===== config.mk =====
export PLATFORM = asap7
export DESIGN_NAME = fpga_tile_cfg
export DESIGN_NICKNAME = d
export VERILOG_FILES = /design/src/rtl/fpga_tile_cfg.sv
export SDC_FILE = /design/constraint.sdc
export NUM_CORES = 1
export LEC_CHECK = 0
export BUFFER_PORTS_ARGS = -buffer_cell BUFx2_ASAP7_75t_R
export CAP_MARGIN = 25
export CORE_MARGIN = 0.75
export CORE_UTILIZATION = 65
export CORNER = TC
export DETAILED_ROUTE_END_ITERATION = 6
export MAX_ROUTING_LAYER = M5
export PLACE_DENSITY = 0.85
export SLEW_MARGIN = 25
export SYNTH_ARGS = -nofsm -noshare
export SYNTH_HDL_FRONTEND = slang
export SYNTH_SLANG_ARGS = --single-unit
export TNS_END_PERCENT = 5

===== constraint.sdc =====
# times in ps, capacitances in fF
create_clock -name clk -period 918 [get_ports clk]
set_clock_uncertainty 20 [all_clocks]
set_input_delay 45.9 -clock clk [delete_from_list [all_inputs] [get_ports clk]]
set_output_delay 45.9 -clock clk [all_outputs]
set_load 5 [all_outputs]

===== src/rtl/fpga_tile_cfg.sv =====
// fpga_tile_cfg: routing tile with N_LE K-input LUT elements and a shadow-buffered serial config chain.
// Ports: clk, rst_n (async, active-low); {north,south,east,west}_{in,out} [W]; cfg_start/valid/data in; cfg_ready/busy/done out.
module fpga_tile_cfg #(
  parameter int W    = 4,
  parameter int K    = 4,
  parameter int N_LE = 2
) (
  input  logic         clk,
  input  logic         rst_n,
  input  logic [W-1:0] north_in,
  input  logic [W-1:0] south_in,
  input  logic [W-1:0] east_in,
  input  logic [W-1:0] west_in,
  output logic [W-1:0] north_out,
  output logic [W-1:0] south_out,
  output logic [W-1:0] east_out,
  output logic [W-1:0] west_out,
  input  logic         cfg_start,
  input  logic         cfg_valid,
  input  logic         cfg_data,
  output logic         cfg_ready,
  output logic         cfg_busy,
  output logic         cfg_done
);

  localparam int NI      = 4 * W;
  localparam int SEL_W   = $clog2(NI);
  localparam int OSEL_W  = (N_LE > 1) ? $clog2(N_LE) : 1;
  localparam int MK      = 1 << K;
  localparam int LE_CFG  = K * SEL_W + MK + 2;
  localparam int OF_W    = 2 + OSEL_W;
  localparam int CFG_LEN = N_LE * LE_CFG + NI * OF_W;
  localparam int CNT_W   = $clog2(CFG_LEN + 1);
  localparam int IP      = 1 << SEL_W;
  localparam int LP      = 1 << OSEL_W;

  typedef enum logic [1:0] {
    IDLE,
    SHIFT,
    COMMIT
  } state_t;

  state_t               state_q, state_d;
  logic [CNT_W-1:0]     cnt;
  logic [CFG_LEN-1:0]   shadow;
  logic [CFG_LEN-1:0]   active;
  logic                 done_q;
  logic                 commit;
  logic                 accept;
  logic                 last;

  logic [NI-1:0]        in_bus;
  logic [IP-1:0]        in_pad;
  logic [NI-1:0]        out_bus;
  logic [N_LE-1:0]      le_out;
  logic [LP-1:0]        le_pad;
  logic [LP-1:0]        le_ok;

  assign accept = cfg_valid & cfg_ready;
  assign last   = (cnt == CNT_W'(CFG_LEN - 1));

  always_ff @(posedge clk or negedge rst_n) begin
    if (!rst_n) state_q <= IDLE;
    else        state_q <= state_d;
  end

  always_comb begin
    state_d = state_q;
    unique case (state_q)
      IDLE:    if (cfg_start) state_d = SHIFT;
      SHIFT:   if (accept && last) state_d = COMMIT;
      COMMIT:  state_d = IDLE;
      default: state_d = IDLE;
    endcase
  end

  always_comb begin
    cfg_ready = (state_q == SHIFT);
    cfg_busy  = (state_q != IDLE);
    commit    = (state_q == COMMIT);
  end

  assign cfg_done = done_q;

  always_ff @(posedge clk or negedge rst_n) begin
    if (!rst_n) begin
      cnt    <= '0;
      shadow <= '0;
      active <= '0;
      done_q <= 1'b0;
    end else begin
      done_q <= commit;
      if (commit) active <= shadow;
      if (accept) begin
        shadow <= {shadow[CFG_LEN-2:0], cfg_data};
        cnt    <= cnt + CNT_W'(1);
      end else if (state_q == IDLE && cfg_start) begin
        cnt <= '0;
      end
    end
  end

  assign in_bus = {west_in, east_in, south_in, north_in};
  // Zero-padded so any select beyond the real inputs reads 0.
  assign in_pad = IP'(in_bus);
  assign le_pad = LP'(le_out);
  assign le_ok  = LP'({N_LE{1'b1}});

  for (genvar i = 0; i < N_LE; i++) begin : g_le
    localparam int B = i * LE_CFG;
    logic [K-1:0]  lin;
    logic [MK-1:0] mask;
    logic          use_ff;
    logic          lut;
    logic          ff_q;

    for (genvar j = 0; j < K; j++) begin : g_in
      assign lin[j] = in_pad[active[B + j * SEL_W +: SEL_W]];
    end

    assign mask   = active[B + K * SEL_W +: MK];
    assign use_ff = active[B + K * SEL_W + MK];
    assign lut    = mask[lin];

    // The commit edge seeds the FF from the incoming config.
    always_ff @(posedge clk or negedge rst_n) begin
      if (!rst_n)      ff_q <= 1'b0;
      else if (commit) ff_q <= shadow[B + K * SEL_W + MK + 1];
      else             ff_q <= lut;
    end

    assign le_out[i] = use_ff ? ff_q : lut;
  end

  for (genvar o = 0; o < NI; o++) begin : g_out
    localparam int OB  = N_LE * LE_CFG + o * OF_W;
    localparam int OPP = ((o / W) ^ 1) * W + (o % W);
    logic [1:0]        mode;
    logic [OSEL_W-1:0] osel;
    logic              ok;
    logic              ob;

    assign mode = active[OB +: 2];
    assign osel = active[OB + 2 +: OSEL_W];
    assign ok   = le_ok[osel];

    always_comb begin
      unique case (1'b1)
        mode == 2'b01: ob = le_pad[osel] & ok;
        mode == 2'b10: ob = in_bus[OPP];
        mode == 2'b11: ob = ~le_pad[osel] & ok;
        default:       ob = 1'b0;
      endcase
    end

    assign out_bus[o] = ob;
  end

  assign north_out = out_bus[0 * W +: W];
  assign south_out = out_bus[1 * W +: W];
  assign east_out  = out_bus[2 * W +: W];
  assign west_out  = out_bus[3 * W +: W];

endmodule

==> results of run 1 <==
[layout by cell type (no fill, tap or decap), types with 60 or more instances in the layout]
cell type,synthesis,routed
NAND2x1,167,167
AND2x2,139,139
INVx1,101,100
TIEHIx1,1,242
BUFx2,83,64
AND3x1,60,60
OR3x1,72,72
DFFASRHQNx1,242,242
OA21x2,95,95
AOI21x1,152,152
[area by class of cell]
type | instances | area (um2)
multi-input cells | 899 | 90.1
flip-flops and latches | 242 | 91.7
fillers | 1458 | 78.9
inverters | 101 | 4.46
repair buffers | 69 | 6.69
well taps | 126 | 3.67
tie cells | 242 | 10.6
clock buffers | 50 | 7.73
[worst reg2reg max path, stage delays in order, from the launching register on]
cell and delay, ps:
DFFASRHQNx1 97, BUFx3 63, NAND2x1 44, INVx4 60, BUFx6f 75, NAND2x1 74
OA21x2 27
[sequential cells by signal, indices dropped and copies added, names as in the netlist]
| signal | flops |
|---|---|
| state_q | 2 |
| shadow | 116 |
| cnt | 7 |
| g_le.ff_q | 2 |
| active | 114 |
| cfg_done | 1 |
[stage by stage]
stage               power [mW]  utilization, %  hold slack (ps)  cell area [um2]  worst slack, ps
detailed placement       0.459            69.5             39.2              204              302
floorplan                0.444               -             4.74              206              418
global placement         0.456            69.5             37.9              204              317
CTS                      0.721            72.6            0.529              213              190
finish                   0.724            73.1             5.65              215              181
global route             0.744            73.1             1.27              215              163
[logic make-up after synthesis]
family | after synthesis | share of synthesized area, %
AO/OA/AOI/OAI | 359 | 21.0
XOR/XNOR | 2 | 0.164
buffers and inverters | 205 | 6.76
flip-flops | 242 | 47.0
other | 1 | 0.0224
AND/OR/NAND/NOR | 538 | 25.1
[per-layer routing]
layer | up-vias | global-route usage, %
M7 | - | -
M6 | 0 | -
M5 | 0 | 1.98
M4 | 101 | 1.67
M3 | 821 | 25.4
M2 | 7309 | 28.9
M1 | 4797 | -
[repair_timing]
item / 4_1_cts / 5_1_grt
hold buffers: 14 / 2
hold endpoints to repair: 122 / 11
setup buffers: 0 / 0
[synthesized netlist by cell type, drive strengths merged, types with 2 or more instances]
library cell	instances	area share, %
AOI221	2	0.21
AO22	3	0.21
OR3	72	3.2
BUF	104	4.5
NAND3	6	0.49
AND2	139	6.2
AND3	60	2.7
OR4	37	1.9
AOI22	3	0.22
AO221	5	0.37
OA21	95	5.0
AOI21	152	9.1
OAI21	24	1.4
OA211	52	3.1
NAND2	167	7.5
NOR2	25	1.1
INV	101	2.3
AOI211	4	0.36
AND4	27	1.4
OR2	2	0.090
DFFASRHQN	242	47
AO21	16	0.72
[where the power goes]
part,switching (mW),internal [mW],total [mW]
clock,0.108,0.158,0.266
combinational,0.0846,0.0565,0.141
sequential,0.0277,0.289,0.317
total,0.221,0.503,0.724
[worst paths after layout]
path	start	endpoint	slack, ps
min in group asynchronous	rst_n	shadow[101]$_DFFE_PN0P_	7
min reg2reg	active[53]$_DFFE_PN0P_	active[53]$_DFFE_PN0P_	39
min	cfg_start	cnt[1]$_DFFE_PN0P_	6
max reg2reg	state_q[0]$_DFFE_PN0P_	active[85]$_DFFE_PN0P_	435
max in group asynchronous	rst_n	shadow[69]$_DFFE_PN0P_	719
max	active[0]$_DFFE_PN0P_	north_out[1]	181
==> reports/qor.txt, run 1 <==
Status: completed
Layout area overhead: 10.2%
Avg Vias per Cell: 7.53
Number of port buffers: 39
Num CTS Buffers: 28
CP bufs+invs: 1
Min-delay worst type: in2reg
Largest net degree at the start of global routing: 128
Synthesized area: 195 um2
Crit-path cells: NOR2x1 > AO21x1 > AOI211x1 > AO22x1 > NAND2x1 > AND4x1 > OR4x1 > OA222x2 > AND4x1 > OR4x1 > BUFx2
Ant diodes: 0
Share of cells above drive strength 1: 26.0%
Delay-heaviest family, CP: simple AND/OR/NAND/NOR gates
Final Critical Period: 737 ps
M4 wire length: 380 um
Post-synth cell types: 36
Worst-skew pair later-pin latency: 102 ps
Root Driver: BUFx4
Register bit total from synthesis: 242
Initial core utilization: 66.4%
Drc violations: 0
Vias: 13028
Clock sinks: 242
WL M2: 1.21 mm
Synthesized instance count: 1347
Synthesized area per cell: 0.145 um2
Final HPWL DP: 2.32 mm
Worst setup SP type: flop
Clock tree buffer depth: 3
Worst slew margin: 27.0%
R2r worst-path depth: 6
Die area: 354 um2
Gr ovfl total: 0
First-pass GRT wire length: 5.70 mm
Number of global-route vias before repair: 11714
Leakage: 154 nW
First-pass detailed-route iteration total: 4
Die width: 18.8 um
Maximum vdd drop: 0.00146 V
First DRT Iteration DRCs: 461
Crit-path slowest cell: DFFASRHQNx1
ANT nets after route: 0
I/O pin count: 40
Core box area: 294 um2
DR top layer: M5
Setup violations, final: 0
Yosys warnings: 1
Max-Cap Viols: 0
Critical path depth in cells: 11
CTS HTree Levels: 1
Routed WL: 3.52 mm
Fin. Hold Viols: 0
Post-route insts no fill: 1729
Post-synth ARST share: 100%
Max Transition Viols Final: 0
CP arrival: 671 ps
Tcrit/Tclk final: 80.3%
GPL Wtd Cong: 0.606
Reg clk slew, reported paths: 16 ps
Slowest stage delay, CP: 118 ps
Die Height: 18.8 um
Final nets: 1604
Pwr Density: 3370 mW/mm2
GRT Resource Usage Total: 15.5%
Worst hold path cell count: 6
Cell count after placement: 1658
Sum Neg Setup Slack: 0 ps
Fmax: 1.36 GHz
RSZ-0062 raised after global routing: false
CTS tree: built
Num rows: 63
Worst-Margin Slew: 234 ps
Top FF cell, synth: DFFASRHQNx1
Sequential cell area fraction in the yosys report: 47.0%
CP Capture Type: output port
Routed len/inst: 2.04 um
CP required: 852 ps
Setup CP Type: reg2out
CP Max Fanout: 32
M3 routed WL: 1.85 mm
Power figures use the tool's default switching activity.
==> run 2, diff against run 1 <==
- CORE_UTILIZATION: 65 -> 57
- PLACE_DENSITY: 0.85 -> 0.79
- clock period: 918 -> 630 ps (I/O delays scaled with it)
==> run 2 against run 1 <==
Clock power up 53%. Largest cell class unchanged. Register-to-register slack worse by 210 ps. Critical path depth is 2 higher. Global-route usage is 1.6 points lower. Non-clock buffer count rose by 20. Die area grew 13%. Worst setup slack got worse by 180 ps. Sequential cell count unchanged. Final cell count rose by 1.9%. Total power up 49%. Worst hold slack better by 1.7 ps. Via count is 0.66% lower.
==> reports/qor.txt, run 2 (same netlist as run 1, synthesis figures left out) <==
Part of the power in registers: 42.2%
Crit-path slowest cell: DFFASRHQNx1
Worst slew margin: 25.6%
Min-delay worst type: in2reg
GRT Resource Usage Total: 13.9%
Number of port buffers: 39
Post-route insts no fill: 1762
Final nets: 1625
Setup violations, final: 0
Worst setup SP type: flop
Tcrit/Tclk final: 99.9%
CP Capture Type: output port
Root Driver: BUFx4
Reg clk slew, reported paths: 17 ps
Final Critical Period: 630 ps
Maximum vdd drop: 0.00156 V
Layout area overhead: 12.0%
Die Height: 20 um
Final HPWL DP: 2.26 mm
Max Transition Viols Final: 0
M4 Use GR: 1.62%
Routed len/inst: 1.99 um
GPL Wtd Cong: 0.627
Total power: 1.08 mW
Max-Cap Viols: 0
Drc violations: 0
Die width: 20 um
Gr ovfl total: 0
CP required: 579 ps
Setup crit start: active[0]$_DFFE_PN0P_
Number of global-route vias before repair: 11927
CTS tree: built
I/O pin count: 40
R2R Setup Slk: 221 ps
R2r worst-path depth: 6
Leakage: 158 nW
Share of cells above drive strength 1: 27.1%
Fin. Hold Viols: 0
Critical Path Sink: north_out[0]
Routing usage on M3: 23.1%
Num CTS Buffers: 29
Initial core utilization: 57.5%
Clock tree buffer depth: 3
Switching power: 328 uW
Top reg by flops: shadow
First-pass GRT wire length: 5.77 mm
Comb pwr share: 20.1%
Max FFs per register: 116
CP Max Fanout: 32
Core box area: 339 um2
CTS HTree Levels: 1
Final Util: 64.4%
Commonest cells after routing, fill and taps aside: DFFASRHQNx1 (242), TIEHIx1 (242), NAND2x1 (167)
Fmax: 1.59 GHz
First DRT Iteration DRCs: 409
Die area: 400 um2
Worst r2r src: state_q[1]$_DFFE_PN0P_
Global route hottest layer: M2
Clock sinks: 242
First-pass detailed-route iteration total: 4
Worst-skew pair later-pin latency: 103 ps
M2 Resource Use GR: 25.6%
Worst-Margin Slew: 238 ps
Clk pwr share: 37.7%
Slowest stage delay, CP: 65 ps
Min Hold Slack: 7.39 ps
Status: completed
Num rows: 68
Crit Reg-Reg Endpoint: active[86]$_DFFE_PN0P_
Cell count after placement: 1671
Setup CP Type: reg2out
Ant diodes: 0
Pwr Density: 4950 mW/mm2
Routed WL: 3.51 mm
Avg Vias per Cell: 7.35
Crit-path cells: BUFx6f > NAND2x1 > OA211x2 > AOI211x1 > AO22x2 > NAND2x1 > AND4x1 > OR4x1 > OA222x2 > BUFx12f > AND4x1 > OR4x1 > BUFx2
Sum Neg Setup Slack: 0 ps
Vias: 12942
Switching share of power: 30.3%
ANT nets after route: 0
Top Registers: shadow: 116 flops, active: 114 flops, cnt: 7 flops
CP arrival: 578 ps
Largest net degree at the start of global routing: 137
P_int: 754 uW
## run 2: cell count changes in the layout (fill, tap and decap cells not counted), moves of 2 or more
cell    previous run  this run
BUFx2             64        61
INVx3              0         3
BUFx3              7        13
BUFx10             2        10
BUFx6f             5        14
BUFx24             4         2
## run 2: critical path: cells and delay by family (launching register included)
family / cells / cell delay [ps]
compound gates: 4 / 153
buf+inv: 3 / 76
flops: 1 / 65
simple gates: 6 / 151
## run 2: power groups by stage
| stage | sequential (mW) | clock [mW] | combinational, mW |
|---|---|---|---|
| floorplan | 0.460 | 0 | 0.187 |
| global placement | 0.469 | 0 | 0.199 |
| detailed placement | 0.469 | 0 | 0.202 |
| CTS | 0.458 | 0.413 | 0.209 |
| global route | 0.459 | 0.428 | 0.228 |
| finish | 0.457 | 0.408 | 0.217 |
## run 2: per-stage QoR
stage	worst slack [ps]	instance area (um2)
6_report	0.391	218
5_1_grt	-9.94	218
4_1_cts	4.77	216
3_5_place_dp	70.6	205
3_3_place_gp	78.9	205
2_1_floorplan	144	206
## run 2: final cells by class
type                       instances  area [um2]
sequential                       242        91.7
fill                            1742         121
clock buffer                      49        7.98
clock inverter                     4       0.539
inverter                         101        4.46
multi-input combinational        899        90.1
timing repair buffer              89        9.03
tie                              242        10.6
tap                              136        3.97
## run 2: what timing repair did
| item | CTS | global route |
|---|---|---|
| endpoints found under the setup margin | 16 | 16 |
| endpoints found under the hold margin | 116 | 8 |
| hold buffers | 19 | 1 |
| setup buffers | 10 | 6 |
| pin swaps | 0 | 15 |
## run 2: routing by layer
layer	up-vias	wire length, um
M1	4841	-
M2	7301	1250
M3	719	1850
M4	81	335
M5	0	72
M6	0	0
M7	-	0
## run 2: how the worst min path moves through the flow
| stage | cells after the start | startpoint | end |
|---|---|---|---|
| 2_1_floorplan | 0 | rst_n | active[0]$_DFFE_PN0P_ |
| 3_3_place_gp | 1 | rst_n | cnt[2]$_DFFE_PN0P_ |
| 3_5_place_dp | 1 | rst_n | cnt[6]$_DFFE_PN0P_ |
| 4_1_cts | 7 | cfg_start | cnt[1]$_DFFE_PN0P_ |
| 5_1_grt | 7 | cfg_start | cnt[1]$_DFFE_PN0P_ |
| 6_report | 7 | cfg_start | cnt[1]$_DFFE_PN0P_ |
==> run 3, diff against run 2 <==
- MAX_ROUTING_LAYER: M5 -> not set
==> run 3 against run 2 <==
Worst setup slack better by 16 ps. Final area down 0.40%. Critical path depth unchanged. Worst hold slack better by 1.1 ps. Wire length up 1.9%. Sequential power about the same. Sequential cell count unchanged. Non-clock buffer count up 5. Critical path type unchanged. Critical endpoint is now east_out[3]. Largest power group unchanged. Highest routed layer unchanged.
==> reports/qor.txt, run 3 (same netlist as run 1, synthesis figures left out) <==
Status: completed
Initial core utilization: 57.5%
Clock sinks: 242
Routed WL: 3.58 mm
Die width: 20 um
Tcrit/Tclk final: 97.4%
Top Registers: shadow: 116 flops, active: 114 flops, cnt: 7 flops
Pre-CTS WS: 70.8 ps
First DRT Iteration DRCs: 399
Area occupied by registers: 91.7 um2
CTS tree: built
Drc violations: 0
Layout area overhead: 11.5%
R2r worst-path depth: 10
R2R Setup Slk: 238 ps
Commonest cells after routing, fill and taps aside: DFFASRHQNx1 (242), TIEHIx1 (242), NAND2x1 (167)
GPL Wtd Cong: 0.568
Die Height: 20 um
CP Max Fanout: 16
Setup CP Type: reg2out
Top reg by flops: shadow
Final Critical Period: 614 ps
Final nets: 1630
Min Hold Slack: 8.46 ps
Crit Reg-Reg Endpoint: g_le[1].ff_q$_DFF_PN0_
Fin worst setup slack: 16.3 ps
Num rows: 68
First-pass detailed-route iteration total: 4
Worst-Margin Slew: 276 ps
Post-route insts no fill: 1762
Num CTS Buffers: 29
RSZ-0062 raised after global routing: true
Avg Vias per Cell: 7.51
Cell count after placement: 1671
First-pass GRT wire length: 5.71 mm
ANT nets after route: 0
Routed len/inst: 2.03 um
Setup crit start: active[0]$_DFFE_PN0P_
Final HPWL DP: 2.27 mm
Multi-input logic area: 90.1 um2
CP arrival: 562 ps
Max Transition Viols Final: 0
Root Driver: BUFx4
CTS HTree Levels: 1
CP required: 579 ps
GRT Resource Usage Total: 10.6%
Core box area: 339 um2
Reg clk slew, reported paths: 16 ps
Clock tree buffer depth: 3
Setup violations, final: 0
Share of cells above drive strength 1: 27.1%
Total power: 1.03 mW
Fillers: 1697
Min-delay worst type: in2reg
Worst r2r src: active[34]$_DFFE_PN0P_
Vias: 13227
CP Capture Type: output port
Die area: 400 um2
Fin. Hold Viols: 0
Critical Path Sink: east_out[3]
Ant diodes: 0
Worst-skew pair later-pin latency: 104 ps
Largest net degree at the start of global routing: 136
Number of global-route vias before repair: 11696
Final Util: 64.2%
I/O pin count: 40
Worst slew margin: 13.6%
Maximum vdd drop: 0.00172 V
Max-Cap Viols: 0
Pwr Density: 4760 mW/mm2
Fmax: 1.63 GHz
Leakage: 157 nW
Gr ovfl total: 0
Worst setup SP type: flop
Max FFs per register: 116
Number of port buffers: 39
[run 3: changes by cell type in the layout (fill, tap and decap cells not counted)]
cell,previous run,this run
BUFx8,33,31
CKINVDCx5p33,1,0
INVx3,3,0
BUFx3,13,21
BUFx10,10,5
INVx6,0,1
INVx5,0,1
BUFx4f,1,2
[run 3: layout make-up]
| cell class | instances | area share [%] |
|---|---|---|
| clock buffer | 46 | 3.05 |
| clock inverter | 2 | 0.101 |
| inverter | 101 | 2.05 |
| multi-input combinational | 899 | 41.4 |
| sequential | 242 | 42.2 |
| tap | 136 | 1.82 |
| tie | 242 | 4.87 |
| timing repair buffer | 94 | 4.51 |
[run 3: worst min-delay path by stage]
stage	cells after the start	slack [ps]	from	endpoint
final	7	8	cfg_start	cnt[1]$_DFFE_PN0P_
after global routing	7	3	cfg_start	cnt[1]$_DFFE_PN0P_
after CTS	7	0.5	cfg_start	cnt[1]$_DFFE_PN0P_
after detailed placement	1	27	rst_n	cnt[5]$_DFFE_PN0P_
after global placement	1	24	rst_n	cnt[2]$_DFFE_PN0P_
after floorplan	0	-10	rst_n	active[0]$_DFFE_PN0P_
[run 3: through the flow]
stage          cell area (um2)  TNS [ps]
6_report                   218         0
2_1_floorplan              206         0
3_5_place_dp               205         0
3_3_place_gp               205         0
5_1_grt                    218     -13.9
4_1_cts                    215         0
[run 3: where the power goes]
part           total [mW]  internal, mW  switching [mW]
sequential          0.457         0.421          0.0357
combinational       0.225        0.0937           0.131
clock               0.353         0.195           0.157
[run 3: repair_timing]
| item | in CTS | in global routing |
|---|---|---|
| pin swaps | 0 | 19 |
| gates cloned | 0 | 1 |
| endpoints found under the setup margin | 16 | 16 |
| hold endpoints to repair | 120 | 6 |
| setup buffers | 11 | 9 |
| hold buffers | 19 | 1 |
[run 3: metal layers]
layer / vias up / global-route usage, % / wire length (um)
M2: 7546 / 25.4 / 1250
M6: 0 / 0 / 0
M5: 0 / 1.74 / 76
M3: 761 / 22.9 / 1890
M7: - / 0 / 0
M1: 4846 / - / -
M4: 74 / 1.42 / 362
[run 3: worst max-delay path, stage by stage (launching register included)]
cell and delay [ps]:
DFFASRHQNx1 66, BUFx6f 28, NAND2x1 13, OA21x2 24, AOI211x1 25, AO22x2 49, NAND2x1 22, AND4x1 32
OR4x1 21, OA222x2 47, BUFx10 35, NOR2x1 16, OR4x1 38, BUFx2 29
